Note: the PDK is modified. The flow below ran on ASAP7 with modified .lib files, in which the cells' delays, pin capacitances and power were randomly rescaled. The results are therefore not those of the original ASAP7. The other PDK files (.lef, .gds, wire RC) are unchanged.

**src/rtl/uart_rx_frame.sv**
```systemverilog
// UART 8N1 receiver with mid-bit sampling and a receive buffer.
// Define UART_RX_FIFO_EN for a FIFO_DEPTH-entry FIFO; default build uses a single holding register.
module uart_rx_frame #(
  parameter int CLK_HZ     = 100_000_000,
  parameter int BAUD_RATE  = 115200,
  parameter int FIFO_DEPTH = 8
) (
  input  logic                          clk_i,
  input  logic                          rst_i,
  input  logic                          rx_en_i,
  input  logic                          uart_rx_i,
  output logic [7:0]                    data_o,
  output logic                          valid_o,
  input  logic                          ready_i,
  output logic                          frame_err_o,
  output logic                          overflow_o,
  output logic [$clog2(FIFO_DEPTH):0]   count_o
);
  localparam int BAUD_DIV = CLK_HZ / BAUD_RATE;
  localparam int HALF_DIV = BAUD_DIV / 2;
  localparam int CNT_W    = $clog2(BAUD_DIV);
  localparam int CW       = $clog2(FIFO_DEPTH) + 1;
  localparam logic [CNT_W-1:0] FULL_END = CNT_W'(BAUD_DIV - 1);
  localparam logic [CNT_W-1:0] HALF_END = CNT_W'(HALF_DIV - 1);

  typedef enum logic [1:0] {IDLE, START, DATA, STOP} state_t;

  state_t           state_q;
  logic [CNT_W-1:0] cnt_q;
  logic [2:0]       bit_q;
  logic [7:0]       shift_q;
  logic             rx_meta, rx_sync, rx_prev;
  logic             push, pop, full;

  always_ff @(posedge clk_i) begin
    if (rst_i) begin
      rx_meta <= 1'b1;
      rx_sync <= 1'b1;
      rx_prev <= 1'b1;
    end else begin
      rx_meta <= uart_rx_i;
      rx_sync <= rx_meta;
      rx_prev <= rx_sync;
    end
  end

  // The stop sample and the buffer write happen on the same edge.
  assign push = rx_en_i && (state_q == STOP) && (cnt_q == FULL_END) && rx_sync;
  assign pop  = valid_o && ready_i;

  always_ff @(posedge clk_i) begin
    if (rst_i) begin
      state_q     <= IDLE;
      cnt_q       <= '0;
      bit_q       <= '0;
      shift_q     <= '0;
      frame_err_o <= 1'b0;
    end else begin
      frame_err_o <= 1'b0;
      if (!rx_en_i) begin
        state_q <= IDLE;
        cnt_q   <= '0;
      end else begin
        case (state_q)
          IDLE: if (rx_prev && !rx_sync) begin
            state_q <= START;
            cnt_q   <= '0;
          end
          START: if (cnt_q == HALF_END) begin
            cnt_q   <= '0;
            bit_q   <= '0;
            state_q <= rx_sync ? IDLE : DATA;
          end else cnt_q <= cnt_q + CNT_W'(1);
          DATA: if (cnt_q == FULL_END) begin
            cnt_q   <= '0;
            shift_q <= {rx_sync, shift_q[7:1]};
            bit_q   <= bit_q + 3'd1;
            if (bit_q == 3'd7) state_q <= STOP;
          end else cnt_q <= cnt_q + CNT_W'(1);
          STOP: if (cnt_q == FULL_END) begin
            cnt_q       <= '0;
            state_q     <= IDLE;
            frame_err_o <= !rx_sync;
          end else cnt_q <= cnt_q + CNT_W'(1);
          default: state_q <= IDLE;
        endcase
      end
    end
  end

  always_ff @(posedge clk_i) begin
    if (rst_i) overflow_o <= 1'b0;
    else       overflow_o <= push && full && !pop;
  end

`ifdef UART_RX_FIFO_EN
  localparam int PW = (FIFO_DEPTH > 1) ? $clog2(FIFO_DEPTH) : 1;
  logic [7:0]    mem_q [FIFO_DEPTH];
  logic [PW-1:0] wptr_q, rptr_q;
  logic [CW-1:0] count_q;
  logic          wr;

  assign full    = (count_q == CW'(FIFO_DEPTH));
  assign wr      = push && (!full || pop);
  assign valid_o = (count_q != '0);
  assign data_o  = valid_o ? mem_q[rptr_q] : 8'h00;
  assign count_o = count_q;

  always_ff @(posedge clk_i) begin
    if (wr) mem_q[wptr_q] <= shift_q;
  end

  always_ff @(posedge clk_i) begin
    if (rst_i) begin
      wptr_q  <= '0;
      rptr_q  <= '0;
      count_q <= '0;
    end else begin
      if (wr)  wptr_q <= wptr_q + PW'(1);
      if (pop) rptr_q <= rptr_q + PW'(1);
      case ({wr, pop})
        2'b10:   count_q <= count_q + CW'(1);
        2'b01:   count_q <= count_q - CW'(1);
        default: count_q <= count_q;
      endcase
    end
  end
`else
  logic [7:0] hold_q;
  logic       full_q;

  assign full    = full_q;
  assign valid_o = full_q;
  assign data_o  = hold_q;
  assign count_o = CW'(full_q);

  // A push into a full register is taken only when the current byte leaves the same cycle.
  always_ff @(posedge clk_i) begin
    if (rst_i) begin
      hold_q <= 8'h00;
      full_q <= 1'b0;
    end else if (push && (!full_q || pop)) begin
      hold_q <= shift_q;
      full_q <= 1'b1;
    end else if (pop) begin
      full_q <= 1'b0;
    end
  end
`endif
endmodule

```
**config.mk**
```make
export PLATFORM = asap7
export DESIGN_NAME = uart_rx_frame
export DESIGN_NICKNAME = d
export VERILOG_FILES = /design/src/rtl/uart_rx_frame.sv
export SDC_FILE = /design/constraint.sdc
export NUM_CORES = 1
export LEC_CHECK = 0
export ABC_AREA = 1
export BUFFER_PORTS_ARGS = -buffer_cell BUFx3_ASAP7_75t_R
export CAP_MARGIN = 20
export CORE_MARGIN = 2.5
export CORE_UTILIZATION = 35
export CORNER = TC
export CTS_BUF_LIST = BUFx16f_ASAP7_75t_R
export DETAILED_ROUTE_END_ITERATION = 8
export PLACE_DENSITY_LB_ADDON = 0.3
export SYNTH_ARGS = -nofsm -noshare
export SYNTH_HDL_FRONTEND = slang
export SYNTH_SLANG_ARGS = --single-unit
export TC_NLDM_LIB_FILES = /design/modified/asap7sc7p5t_AO_RVT_TT_nldm_211120.lib /design/modified/asap7sc7p5t_INVBUF_RVT_TT_nldm_220122.lib /design/modified/asap7sc7p5t_OA_RVT_TT_nldm_211120.lib /design/modified/asap7sc7p5t_SIMPLE_RVT_TT_nldm_211120.lib /design/modified/asap7sc7p5t_SEQ_RVT_TT_nldm_220123.lib
```
**constraint.sdc**
```tcl
# times in ps, capacitances in fF
create_clock -name clk_i -period 280 [get_ports clk_i]
set_input_delay 14 -clock clk_i [delete_from_list [all_inputs] [get_ports clk_i]]
set_output_delay 14 -clock clk_i [all_outputs]
set_load 1 [all_outputs]
```
**asap7_excerpts/config.mk**
```make
# Excerpt of asap7/config.mk
# The design's config.mk overrides what is set with ?=.
export DONT_USE_CELLS          = *x1p*_ASAP7* *xp*_ASAP7*
export DONT_USE_CELLS          += SDF* ICG*
export IO_PLACER_H             ?= M4
export IO_PLACER_V             ?= M5
export PLACE_DENSITY ?= 0.60
export MIN_ROUTING_LAYER       ?= M2
export MIN_CLK_ROUTING_LAYER   ?= M4
export MAX_ROUTING_LAYER       ?= M7
```
**asap7_excerpts/tech.lef**
```lef
# Excerpt of asap7/lef/asap7_tech_1x_201209.lef
LAYER M1
  TYPE ROUTING ;
  DIRECTION VERTICAL ;
  PITCH 0.036 ;
  WIDTH 0.018 ;
END M1
LAYER M2
  TYPE ROUTING ;
  DIRECTION HORIZONTAL ;
  WIDTH 0.018 ;
  PITCH 0.045 0.036 ;
END M2
LAYER M3
  TYPE ROUTING ;
  DIRECTION VERTICAL ;
  PITCH 0.036 ;
  WIDTH 0.018 ;
END M3
LAYER M4
  TYPE ROUTING ;
  DIRECTION HORIZONTAL ;
  PITCH 0.048 ;
  WIDTH 0.024 ;
END M4
LAYER M5
  TYPE ROUTING ;
  DIRECTION VERTICAL ;
  PITCH 0.048 ;
  WIDTH 0.024 ;
END M5
LAYER M6
  TYPE ROUTING ;
  DIRECTION HORIZONTAL ;
  PITCH 0.064 ;
  WIDTH 0.032 ;
END M6
LAYER M7
  TYPE ROUTING ;
  DIRECTION VERTICAL ;
  PITCH 0.064 ;
  WIDTH 0.032 ;
  TYPE ROUTING ;
  DIRECTION VERTICAL ;
END M7
# Excerpt of asap7/lef/asap7sc7p5t_28_R_1x_220121a.lef
SITE asap7sc7p5t
  CLASS CORE ;
  SIZE 0.054 BY 0.270 ;
END asap7sc7p5t
```
**asap7_excerpts/setRC.tcl**
```tcl
# Excerpt of asap7/setRC.tcl
# kohm/um and fF/um, for estimates until the routed wires are extracted.
set_layer_rc -layer M2 -resistance 4.62311E-02 -capacitance 1.84542E-01
set_layer_rc -layer M3 -resistance 3.63251E-02 -capacitance 1.53955E-01
set_layer_rc -layer M4 -resistance 2.03083E-02 -capacitance 1.89434E-01
set_layer_rc -layer M5 -resistance 1.93005E-02 -capacitance 1.71593E-01
set_layer_rc -layer M6 -resistance 1.18619E-02 -capacitance 1.76146E-01
set_layer_rc -layer M7 -resistance 1.25311E-02 -capacitance 1.47030E-01
set_wire_rc -signal -resistance 3.23151E-02 -capacitance 1.73323E-01
set_wire_rc -clock -resistance 5.13971E-02 -capacitance 1.44549E-01
```
**asap7_excerpts/modified/cells.lib**
```liberty
/* modified .lib (not the original values) */
/* Excerpt of the modified library that the flow read. It holds, for a selection of cell families,
   the type with the most instances after synthesis (run 1). Some cells of the worst setup path
   after synthesis (run 1) are included. Some of that path's arcs have their delay table, with only
   the index points near the path's slews and loads. The other tables are samples, cut to their
   first index points. Units and nominal conditions, the same in each file, are given once.
   Everything else is left out. */
/* /design/modified/asap7sc7p5t_AO_RVT_TT_nldm_211120.lib (modified) */
library (asap7sc7p5t_AO_RVT_TT_nldm_211120) {
  delay_model : table_lookup;
  capacitive_load_unit (1,ff);
  leakage_power_unit : "1pW";
  time_unit : "1ps";
  voltage_unit : "1V";
  nom_voltage : 0.7;
  lu_table_template (delay_template_7x7_x1) {
    variable_1 : input_net_transition;
    variable_2 : total_output_net_capacitance;
  }
  power_lut_template (power_template_7x7_x1) {
    variable_1 : input_transition_time;
    variable_2 : total_output_net_capacitance;
  }
  cell (AOI21x1_ASAP7_75t_R) {
    area : 0.11664;
    leakage_power () {
      value : 125.689;
    }
    pin (Y) {
      direction : output;
      function : "(!A1 * !B) + (!A2 * !B)";
      max_capacitance : 23.04;
      timing () {
        related_pin : "A1";
        timing_sense : negative_unate;
        timing_type : combinational;
        cell_rise (delay_template_7x7_x1) {
          index_1 ("5, 10");
          index_2 ("0.36, 0.72");
          values ( \
            "5.75679, 6.83339", \
            "6.63551, 7.70189" \
          );
        }
      }
      internal_power () {
        related_pin : "B";
        when : "(!A1 * !A2)";
        rise_power (power_template_7x7_x1) {
          index_1 ("5, 10");
          index_2 ("0.36, 0.72, 1.44");
          values ( \
            "0.327218, 0.332309, 0.338522", \
            "0.319806, 0.326139, 0.331868" \
          );
        }
      }
    }
    pin (A1) {
      direction : input;
      capacitance : 1.09027;
    }
    pin (A2) {
      direction : input;
      capacitance : 0.944023;
    }
    pin (B) {
      direction : input;
      capacitance : 1.11168;
    }
  }
}
/* /design/modified/asap7sc7p5t_INVBUF_RVT_TT_nldm_220122.lib (modified) */
library (asap7sc7p5t_INVBUF_RVT_TT_nldm_211120) {
  lu_table_template (delay_template_7x7_x1) {
    variable_1 : input_net_transition;
    variable_2 : total_output_net_capacitance;
  }
  power_lut_template (power_template_7x7_x1) {
    variable_1 : input_transition_time;
    variable_2 : total_output_net_capacitance;
  }
  cell (BUFx2_ASAP7_75t_R) {
    area : 0.0729;
    leakage_power () {
      value : 211.46;
    }
    pin (Y) {
      direction : output;
      function : "A";
      max_capacitance : 92.16;
    }
    pin (A) {
      direction : input;
      capacitance : 0.475508;
    }
  }
  cell (BUFx3_ASAP7_75t_R) {
    area : 0.08748;
    pin (Y) {
      direction : output;
      function : "A";
      max_capacitance : 92.16;
      timing () {
        related_pin : "A";
        timing_sense : positive_unate;
        timing_type : combinational;
        cell_rise (delay_template_7x7_x1) {
          index_1 ("5, 10");
          index_2 ("1.44, 2.88");
          values ( \
            "12.1154, 14.017", \
            "13.5153, 15.4074" \
          );
        }
      }
    }
    pin (A) {
      direction : input;
      capacitance : 0.560335;
    }
  }
  cell (INVx1_ASAP7_75t_R) {
    area : 0.04374;
    leakage_power () {
      value : 78.273;
    }
    pin (Y) {
      direction : output;
      function : "!A";
      max_capacitance : 46.08;
      internal_power () {
        related_pin : "A";
        rise_power (power_template_7x7_x1) {
          index_1 ("5, 10");
          index_2 ("0.72, 1.44, 2.88");
          values ( \
            "0.147107, 0.150956, 0.153556", \
            "0.140647, 0.144278, 0.14539" \
          );
        }
      }
    }
    pin (A) {
      direction : input;
      capacitance : 0.51454;
    }
  }
  cell (INVx3_ASAP7_75t_R) {
    area : 0.0729;
    pin (Y) {
      direction : output;
      function : "!A";
      max_capacitance : 92.16;
      timing () {
        related_pin : "A";
        timing_sense : negative_unate;
        timing_type : combinational;
        cell_fall (delay_template_7x7_x1) {
          index_1 ("10, 20, 40");
          index_2 ("2.88, 5.76");
          values ( \
            "4.84047, 6.66049", \
            "6.37292, 8.68277", \
            "8.42282, 11.5943" \
          );
        }
      }
    }
    pin (A) {
      direction : input;
      capacitance : 1.46649;
    }
  }
}
/* /design/modified/asap7sc7p5t_OA_RVT_TT_nldm_211120.lib (modified) */
library (asap7sc7p5t_OA_RVT_TT_nldm_211120) {
  lu_table_template (delay_template_7x7_x1) {
    variable_1 : input_net_transition;
    variable_2 : total_output_net_capacitance;
  }
  cell (OAI21x1_ASAP7_75t_R) {
    area : 0.11664;
    leakage_power () {
      value : 221.334;
    }
    pin (Y) {
      direction : output;
      function : "(!A1 * !A2) + (!B)";
      max_capacitance : 46.08;
      timing () {
        related_pin : "A2";
        timing_sense : negative_unate;
        timing_type : combinational;
        cell_rise (delay_template_7x7_x1) {
          index_1 ("10, 20");
          index_2 ("2.88, 5.76, 11.52");
          values ( \
            "19.3759, 30.1128, 51.5097", \
            "21.9419, 32.6882, 54.0524" \
          );
        }
      }
    }
    pin (A1) {
      direction : input;
      capacitance : 1.01228;
    }
    pin (A2) {
      direction : input;
      capacitance : 0.866772;
    }
    pin (B) {
      direction : input;
      capacitance : 1.13813;
    }
  }
}
/* /design/modified/asap7sc7p5t_SIMPLE_RVT_TT_nldm_211120.lib (modified) */
library (asap7sc7p5t_SIMPLE_RVT_TT_nldm_211120) {
  lu_table_template (delay_template_7x7_x1) {
    variable_1 : input_net_transition;
    variable_2 : total_output_net_capacitance;
  }
  cell (AND3x1_ASAP7_75t_R) {
    area : 0.08748;
    leakage_power () {
      value : 136.026;
    }
    pin (Y) {
      direction : output;
      function : "(A * B * C)";
      max_capacitance : 46.08;
      timing () {
        related_pin : "A";
        timing_sense : positive_unate;
        timing_type : combinational;
        cell_rise (delay_template_7x7_x1) {
          index_1 ("10, 20");
          index_2 ("0.72, 1.44");
          values ( \
            "14.8474, 17.2984", \
            "16.6817, 19.0622" \
          );
        }
      }
    }
    pin (A) {
      direction : input;
      capacitance : 0.412828;
    }
    pin (B) {
      direction : input;
      capacitance : 0.387111;
    }
    pin (C) {
      direction : input;
      capacitance : 0.386603;
    }
  }
  cell (NAND2x1_ASAP7_75t_R) {
    area : 0.08748;
    leakage_power () {
      value : 94.8849;
    }
    pin (Y) {
      direction : output;
      function : "(!A) + (!B)";
      max_capacitance : 46.08;
      timing () {
        related_pin : "B";
        timing_sense : negative_unate;
        timing_type : combinational;
        cell_rise (delay_template_7x7_x1) {
          index_1 ("10, 20");
          index_2 ("0.72, 1.44");
          values ( \
            "11.1782, 14.4855", \
            "14.6392, 18.4579" \
          );
        }
      }
    }
    pin (A) {
      direction : input;
      capacitance : 0.742637;
    }
    pin (B) {
      direction : input;
      capacitance : 0.742748;
    }
  }
  cell (NOR2x1_ASAP7_75t_R) {
    area : 0.08748;
    leakage_power () {
      value : 69.7534;
    }
    pin (Y) {
      direction : output;
      function : "(!A * !B)";
      max_capacitance : 46.08;
      timing () {
        related_pin : "A";
        timing_sense : negative_unate;
        timing_type : combinational;
        cell_rise (delay_template_7x7_x1) {
          index_1 ("5, 10, 20");
          index_2 ("0.72, 1.44, 2.88");
          values ( \
            "7.97669, 10.388, 15.1384", \
            "9.26898, 11.6994, 16.4744", \
            "11.3208, 14.0251, 18.8258" \
          );
        }
      }
    }
    pin (A) {
      direction : input;
      capacitance : 0.881197;
    }
    pin (B) {
      direction : input;
      capacitance : 0.895118;
    }
  }
  cell (OR3x1_ASAP7_75t_R) {
    area : 0.08748;
    leakage_power () {
      value : 148.18;
    }
    pin (Y) {
      direction : output;
      function : "(A) + (B) + (C)";
      max_capacitance : 46.08;
      timing () {
        related_pin : "A";
        timing_sense : positive_unate;
        timing_type : combinational;
        cell_fall (delay_template_7x7_x1) {
          index_1 ("10, 20, 40");
          index_2 ("0.72, 1.44, 2.88");
          values ( \
            "22.232, 25.2165, 30.1309", \
            "24.6144, 27.5916, 32.5001", \
            "29.1563, 32.2008, 37.1623" \
          );
        }
      }
    }
    pin (A) {
      direction : input;
      capacitance : 0.591509;
    }
    pin (B) {
      direction : input;
      capacitance : 0.553062;
    }
    pin (C) {
      direction : input;
      capacitance : 0.553348;
    }
  }
  cell (TIELOx1_ASAP7_75t_R) {
    area : 0.04374;
    leakage_power () {
      value : 1.42381;
    }
    pin (L) {
      direction : output;
      function : "0";
    }
  }
  cell (XOR2x1_ASAP7_75t_R) {
    area : 0.17496;
    leakage_power () {
      value : 234.392;
    }
    pin (Y) {
      direction : output;
      function : "(A * !B) + (!A * B)";
      max_capacitance : 46.08;
      timing () {
        related_pin : "A";
        timing_sense : positive_unate;
        timing_type : combinational;
        when : "!B";
        cell_rise (delay_template_7x7_x1) {
          index_1 ("5, 10, 20");
          index_2 ("0.72, 1.44, 2.88");
          values ( \
            "17.0176, 20.1389, 25.9519", \
            "18.7104, 21.7705, 27.6024", \
            "21.893, 24.9225, 30.7345" \
          );
        }
      }
    }
    pin (A) {
      direction : input;
      capacitance : 1.32153;
    }
    pin (B) {
      direction : input;
      capacitance : 1.32464;
    }
  }
}
/* /design/modified/asap7sc7p5t_SEQ_RVT_TT_nldm_220123.lib (modified) */
library (asap7sc7p5t_SEQ_RVT_TT_nldm_220123) {
  lu_table_template (delay_template_7x7) {
    variable_1 : input_net_transition;
    variable_2 : total_output_net_capacitance;
  }
  power_lut_template (passive_power_template_7x1) {
    variable_1 : input_transition_time;
  }
  cell (DFFHQNx1_ASAP7_75t_R) {
    area : 0.2916;
    leakage_power () {
      value : 179.195;
    }
    pin (QN) {
      direction : output;
      function : "IQN";
      max_capacitance : 46.08;
      timing () {
        related_pin : "CLK";
        timing_sense : non_unate;
        timing_type : rising_edge;
        cell_rise (delay_template_7x7) {
          index_1 ("5, 10");
          index_2 ("2.88, 5.76, 11.52");
          values ( \
            "42.9803, 52.5618, 69.5788", \
            "44.228, 53.8082, 70.8252" \
          );
        }
      }
    }
    pin (CLK) {
      direction : input;
      capacitance : 0.417768;
      internal_power () {
        when : "(!D * !QN)";
        fall_power (passive_power_template_7x1) {
          index_1 ("5, 10");
          values ( \
            "0.872232, 0.867016" \
          );
        }
      }
    }
    pin (D) {
      direction : input;
      capacitance : 0.491763;
    }
    ff (IQN,IQNN) {
      clocked_on : "CLK";
      next_state : "!D";
    }
  }
}
```
# results with the modified .lib
**Use of the excerpt's cells after synthesis (run 1)**

Cells by type:

| library cell | count | area (um^2) |
|---|---|---|
| INVx1 | 61 | 2.668 |
| DFFHQNx1 | 37 | 10.789 |
| AOI21x1 | 26 | 3.033 |
| AND3x1 | 23 | 2.012 |
| NOR2x1 | 20 | 1.750 |
| BUFx2 | 10 | 0.729 |
| BUFx3 | 9 | 0.787 |
| NAND2x1 | 6 | 0.525 |
| OAI21x1 | 3 | 0.350 |
| XOR2x1 | 1 | 0.175 |
| OR3x1 | 1 | 0.087 |
| INVx3 | 1 | 0.073 |
| TIELOx1 | 1 | 0.044 |
| types not in the excerpt (10) | 57 | 6.780 |
| all cells | 256 | 29.802 |

**Cell delays on the worst setup path before layout (run 1)**

Ideal clock, no wire load.

- Kind: register to register
- Clock arrival at the launching flip-flop: 0.0 ps

Arc by arc:

| library cell | timing arc | transitions | input transition (ps) | load (fF) | arc delay (ps) |
|---|---|---|---|---|---|
| DFFHQNx1 | CLK->QN | rise->rise | 0.0 | 3.67 | 44.4 |
| INVx3 | A->Y | rise->fall | 31.4 | 4.47 | 9.1 |
| OAI21x1 | A2->Y | fall->rise | 10.1 | 5.12 | 27.8 |
| INVx2 | A->Y | rise->fall | 49.3 | 2.35 | 9.7 |
| OR3x1 | A->Y | fall->fall | 10.8 | 1.12 | 24.1 |
| NAND2x1 | B->Y | fall->rise | 12.2 | 0.41 | 10.5 |
| AND3x1 | A->Y | rise->rise | 14.8 | 0.56 | 15.2 |
| BUFx3 | A->Y | rise->rise | 7.6 | 0.49 | 11.6 |

- Arrival: 152.3 ps
- Data required time: 272.1 ps
- Path slack: 119.8 ps

# results with the modified .lib
==> results.tsv, run 1 <==
metric	value	unit
min_path_type	in -> reg	
vias	1748	
gp_congestion	0.509	
total_power	470	uW
synth_area_per_cell	0.116	sq um
max_freq	5.55	GHz
drc	0	
dpl.hpwl	350	microns
synth_ff_type	DFFHQNx1	
min_period	180	ps
dp_cells	319	
initial_core_util	36.4	%
ctsLongestPathBuffers	2	
pwr-share-clk	45.4	%
num_rows	33	
nNetsFinal	266	
dr.pass1.iters	2	
drtIter0Drc	40	
drv_cap	0	
worstSetupPathType	reg -> reg	
post-route-period-util	64.3	%
p_seq_share	51.9	%
nFillCells	408	
ios	20	
clkTransAtPathRegs	8	ps
drive_above_1_share	20.7	%
syn_area	29.8	sq um
seq_area_frac_synth	36.2	%
setup_viol_count_final	0	
antenna_left	0	
synthArstFlopShare	0	%
grt_pass1_vias	1679	
power.switching	66.8	uW
grt_max_degree	20	
areaGrowthSynthToFinish	11.1	%
rsz0062_at_grt	false	
cts_tree	built	
cp_data_arrival_time	199	ps
drv_slew	0	
routed_via_density	5.35	
comb_power_share	2.7	%
diodes	0	
max-slew-margin-rel	72.7	%
gr-total-overflow	0	
yosysTopAreaCell	DFFHQNx1	
required	299	ps
synth_cells	256	
netlist_top_cells_area	DFFHQNx1, AOI21x1, INVx1	
wl	441	microns
htree_levels	2	
io_buffers	16	
ys_ff_latch	37	
synth.distinct_cells	23	
peakVddDrop	4.25	mV
grt_pass1_wl	747	microns
ys_warn_count	1	
die_area	202	sq um
power_density	14200	nW/um^2
crit_fanout	16	
utilization	40.5	%
swShare	14.2	%
fin_skew	1.87	ps
synth_most_common_cell	INVx1	
cts_root_buf	BUFx16f	
grt_util_all_layers	2.81	%
leakage	0.0358	uW
cts_sinks	37	
hold_slack	3.36	ps
dieHeight	14.2	microns
design.core.area	81.8	sq um
critPathLaunchType	flip-flop	
worstMarginPinSlew	87.5	ps
hold_viol	0	
clock_latency	31	ps
netlist_top_cells_count	INVx1, DFFHQNx1, AOI21x1	
cts_buffers	5	
p_int	403	uW
die_x	14.2	microns
status	finished clean	
tns	0	ps
synth_top_cell_area_share	36.2	%
fin_cells	327	
endpoint_kind	flip-flop	
wl_per_cell	1.35	microns
## flip-flops by register name (all words and copies together), names as in the netlist
| name | count |
|---|---|
| data_o | 8 |
| valid_o | 1 |
| rx_meta | 1 |
| state_q | 2 |
| shift_q | 8 |
| frame_err_o | 1 |
| rx_prev | 1 |
| rx_sync | 1 |
| cnt_q | 10 |
| overflow_o | 1 |
| bit_q | 3 |
## placed cells by master (no fill, tap or decap)
cell,count
AND4x1,13
NOR2x1,20
BUFx2,1
TIELOx1,3
OAI21x1,3
OR3x1,1
INVx1,61
AO31x2,9
DFFHQNx1,37
BUFx16f,5
INVx2,3
BUFx3,16
AOI21x1,26
OA21x2,2
AND3x1,23
XOR2x1,1
AOI211x1,1
AND2x2,14
INVx3,3
NAND2x1,6
AO21x1,12
AND4x2,1
## critical path, stage by stage, from the launching register on
cell	delay (ps)
DFFHQNx1	48
INVx1	9
AND3x1	16
AND4x1	52
AND4x1	27
INVx1	5
AOI21x1	7
## power groups by stage
| stage | Sequential [uW] | Clock [uW] | Combinational, uW |
|---|---|---|---|
| CTS | 244 | 216 | 12.6 |
| finish | 244 | 214 | 12.5 |
| detailed placement | 248 | 0 | 12.3 |
| global route | 244 | 221 | 13.5 |
| global placement | 248 | 0 | 12.3 |
| floorplan | 248 | 0 | 11.3 |
## metrics by stage
stage / setup slack (ps) / cell area (sq um)
finish: 99.9 / 33.1
global route: 90.5 / 33.1
CTS: 99.7 / 33.1
detailed placement: 97.8 / 31.3
global placement: 99.1 / 31.3
floorplan: 120 / 29.9
## layer usage
layer / wire (microns) / up-vias / track usage, %
M7: 0 / - / 0
M1: - / 800 / -
M2: 208 / 886 / 6.55
M6: 0 / 0 / 0
M4: 24 / 14 / 1.15
M5: 11 / 0 / 0.932
M3: 196 / 48 / 5.11
## repair_timing
action / 4_1_cts / 5_1_grt
hold buffers: 1 / 0
setup buffers: 0 / 0
resized for setup: 0 / 0
endpoints found under the hold margin: 1 / 0
## path summary, 6_finish.rpt
kind | from | endpoint | slack, ps | cells after the start
hold / removal | ready_i | overflow_o$_SDFF_PP0_ | 3 | 3
setup / recovery | state_q[1]$_SDFFE_PP0P_ | data_o[4]$_SDFFE_PP0P_ | 100 | 6
hold reg to reg | shift_q[4]$_SDFFE_PP0P_ | shift_q[3]$_SDFFE_PP0P_ | 37 | 1
setup reg to reg | state_q[1]$_SDFFE_PP0P_ | data_o[4]$_SDFFE_PP0P_ | 100 | 6
## cells by family (layout without fill, tap and decap cells)
group / Yosys count / in the layout / share of synthesized area, %
xor gates and xnor gates: 1 / 1 / 0.587
and+or+nand+nor: 78 / 78 / 23.6
other: 1 / 3 / 0.147
DFF: 37 / 37 / 36.2
buffers and inverters: 86 / 89 / 16.2
AOI/OAI and AO/OA: 53 / 53 / 23.2
## final cells by class
class	instances	area (sq um)	area share (%)
inverter	65	2.92	8.81
timing repair buffer	17	1.47	4.45
clock buffer	5	1.60	4.84
multi-input combinational	132	14.1	42.7
sequential	37	10.8	32.6
tie	3	0.131	0.396
tap	66	1.92	5.81
clock inverter	2	0.146	0.440
Power figures use the tool's default switching activity.
==> run 2, diff against run 1 <==
==> constraint.sdc (replaced) <==
# times in ps, capacitances in fF
create_clock -name clk_i -period 170 [get_ports clk_i]
set_input_delay 8.5 -clock clk_i [delete_from_list [all_inputs] [get_ports clk_i]]
set_output_delay 8.5 -clock clk_i [all_outputs]
set_load 1 [all_outputs]
# results with the modified .lib
==> run 2 against run 1 <==
Clock power is 65% higher. Core utilization is 1.4 points higher. Non-clock buffer count is 13 higher. Clock-buffer cell count stayed put. Final cell count is 4.3% higher. Sequential share of layout area is 1.1 points lower. Sequential cell count stayed put. Combinational power is 90% higher. Largest cell class unchanged.
==> results.tsv, run 2 (same netlist as run 1, synthesis figures left out) <==
metric	value	unit	change
antenna_left	0		unchanged
r2r_end	data_o[1]$_SDFFE_PP0P_		
tns	0	ps	unchanged
routed_via_density	5.21		-2.5%
htree_levels	2		unchanged
utilization	41.9	%	+1.4 points
cp_cell_sequence	INVx1 > AND3x1 > AND4x1 > BUFx3 > AO31x2 > AOI21x1		
final_common_cell	INVx1		
p_int	667	uW	+65%
drv_cap	0		unchanged
diodes	0		unchanged
initial_core_util	36.4	%	unchanged
status	finished clean		
drc	0		unchanged
gp_congestion	0.516		+1.4%
dr.pass1.iters	2		unchanged
post-route-period-util	93.3	%	+29 points
swShare	14.4	%	+0.21 points
dieHeight	14.2	microns	unchanged
vias	1778		+1.7%
areaGrowthSynthToFinish	14.9	%	
io_buffers	16		unchanged
worstMarginPinSlew	68.6	ps	-18.9 ps
endpoint_kind	flip-flop		
max-slew-margin-rel	78.6	%	+5.9 points
clock_latency	31	ps	about the same
p_seq_share	51.6	%	-0.3 points
grt_util_all_layers	2.92	%	+0.10 points
critPathLaunchType	flip-flop		
reg2reg_depth	6		unchanged
hold_viol	0		unchanged
place_worst_setup_slack	10.7	ps	-87.1 ps
grt_max_degree	19		-5.0%
drtIter0Drc	31		-23%
max_stage_delay	42	ps	-10 ps
clkTransAtPathRegs	8	ps	about the same
cp_data_arrival_time	184	ps	-15 ps
min_period	159	ps	-21.6 ps
nNetsFinal	279		+4.9%
ios	20		unchanged
cts_buffers	5		unchanged
peakVddDrop	7.13	mV	+68%
cts_sinks	37		unchanged
top_register	cnt_q		
hold_path_depth	4		+1
num_rows	33		unchanged
dpl.hpwl	369	microns	+5.4%
largest_reg_flops	10		unchanged
path_buf_inv	2		unchanged
min_path_type	in -> reg		
ctsLongestPathBuffers	2		unchanged
wl	462	microns	+4.8%
drive_above_1_share	24.4	%	+3.7 points
pwr-share-clk	45.4	%	about the same
grt_pass1_vias	1733		+3.2%
post_cts.repair.setup_buffers	0		unchanged
cts_tree	built		
cts_root_buf	BUFx16f		
r2r-start	state_q[0]$_SDFFE_PP0P_		
power.switching	112	uW	+68%
grtUsagem3	5.39	%	+0.29 points
gr-total-overflow	0		unchanged
rsz0062_at_grt	false		
max_freq	6.31	GHz	+14%
wl_per_cell	1.35	microns	+0.46%
grt_use_m2	6.69	%	+0.14 points
top_usage_layer	M2		
drv_slew	0		unchanged
die_x	14.2	microns	unchanged
grt_pass1_wl	779	microns	+4.3%
fin_skew	2.02	ps	+0.147 ps
worst_slack	11.4	ps	-88.4 ps
crit_family	simple AND/OR/NAND/NOR gates		
cpMaxStageDelayCell	DFFHQNx1		
die_area	202	sq um	unchanged
hold_end	rx_meta$_SDFF_PP1_		
setup_viol_count_final	0		unchanged
critical_path.startpoint	state_q[0]$_SDFFE_PP0P_		
power_density	22800	nW/um^2	+60%
leakage	0.0391	uW	+9.1%
total_power	779	uW	+66%
grt_util_m4	1.31	%	+0.16 points
r2r_setup_slack	11	ps	-88 ps
comb_power_share	3.0	%	+0.3 points
crit_fanout	10		-6
worstSetupPathType	reg -> reg		
final_cell_mix	INVx1, DFFHQNx1, AOI21x1, BUFx3, AND3x1		
required	196	ps	-103 ps
design.core.area	81.8	sq um	unchanged
min_from	uart_rx_i		
-- run 2: cell count changes in the layout (fill, tap and decap cells not counted) --
cell / delta
INVx1: +1
BUFx2: +3
BUFx3: +10
INVx3: -1
INVx2: +1
-- run 2: layer usage --
metal,wire length (microns),vias to the layer above,share of wire (%)
M7,0,-,0
M6,0,0,0
M5,10,0,2.2
M4,24,14,5.2
M3,207,39,45
M2,218,899,47
M1,-,826,-
-- run 2: tightest hold or removal path: cells and delay by family --
family	cells	cell delay, ps
buf+inv	3	27
simple gates	1	6
-- run 2: cell type report --
class	instances	area (sq um)
Timing Repair Buffer	30	2.57
Clock buffer	5	1.60
Multi-Input combinational cell	132	14.1
Fill cell	409	47.6
Sequential cell	37	10.8
Tie cell	3	0.131
Inverter	65	2.92
Tap cell	66	1.92
Clock inverter	3	0.175
-- run 2: power groups by stage --
stage               Sequential (uW)  Combinational (uW)  Clock (uW)
floorplan                       409                18.5           0
global placement                409                22.7           0
detailed placement              409                22.7           0
CTS                             402                24.0         357
global route                    401                25.4         367
finish                          402                23.7         354
-- run 2: metrics by stage --
stage | hold slack (ps) | instance area (sq um) | instances
final | 3.36 | 34.2 | 341
after global routing | 3.25 | 34.2 | 341
after CTS | 3.24 | 34.2 | 341
after detailed placement | 22.0 | 32.2 | 329
after global placement | 21.9 | 32.2 | 329
after floorplan | 8.88 | 29.9 | 258
-- run 2: repair_timing --
| action | CTS | global route |
|---|---|---|
| hold endpoints to repair | 4 | 0 |
| setup endpoints to repair | 0 | 0 |
| resized for setup | 0 | 0 |
| hold buffers | 4 | 0 |
-- run 2: how the worst max path moves through the flow --
stage          cells past startpoint                      to
6_report                           6  data_o[1]$_SDFFE_PP0P_
5_1_grt                            6   cnt_q[1]$_SDFFE_PP0P_
4_1_cts                            6  data_o[1]$_SDFFE_PP0P_
3_5_place_dp                       6   cnt_q[6]$_SDFFE_PP0P_
3_3_place_gp                       7   bit_q[1]$_SDFFE_PP0P_
2_1_floorplan                      7   cnt_q[3]$_SDFFE_PP0P_
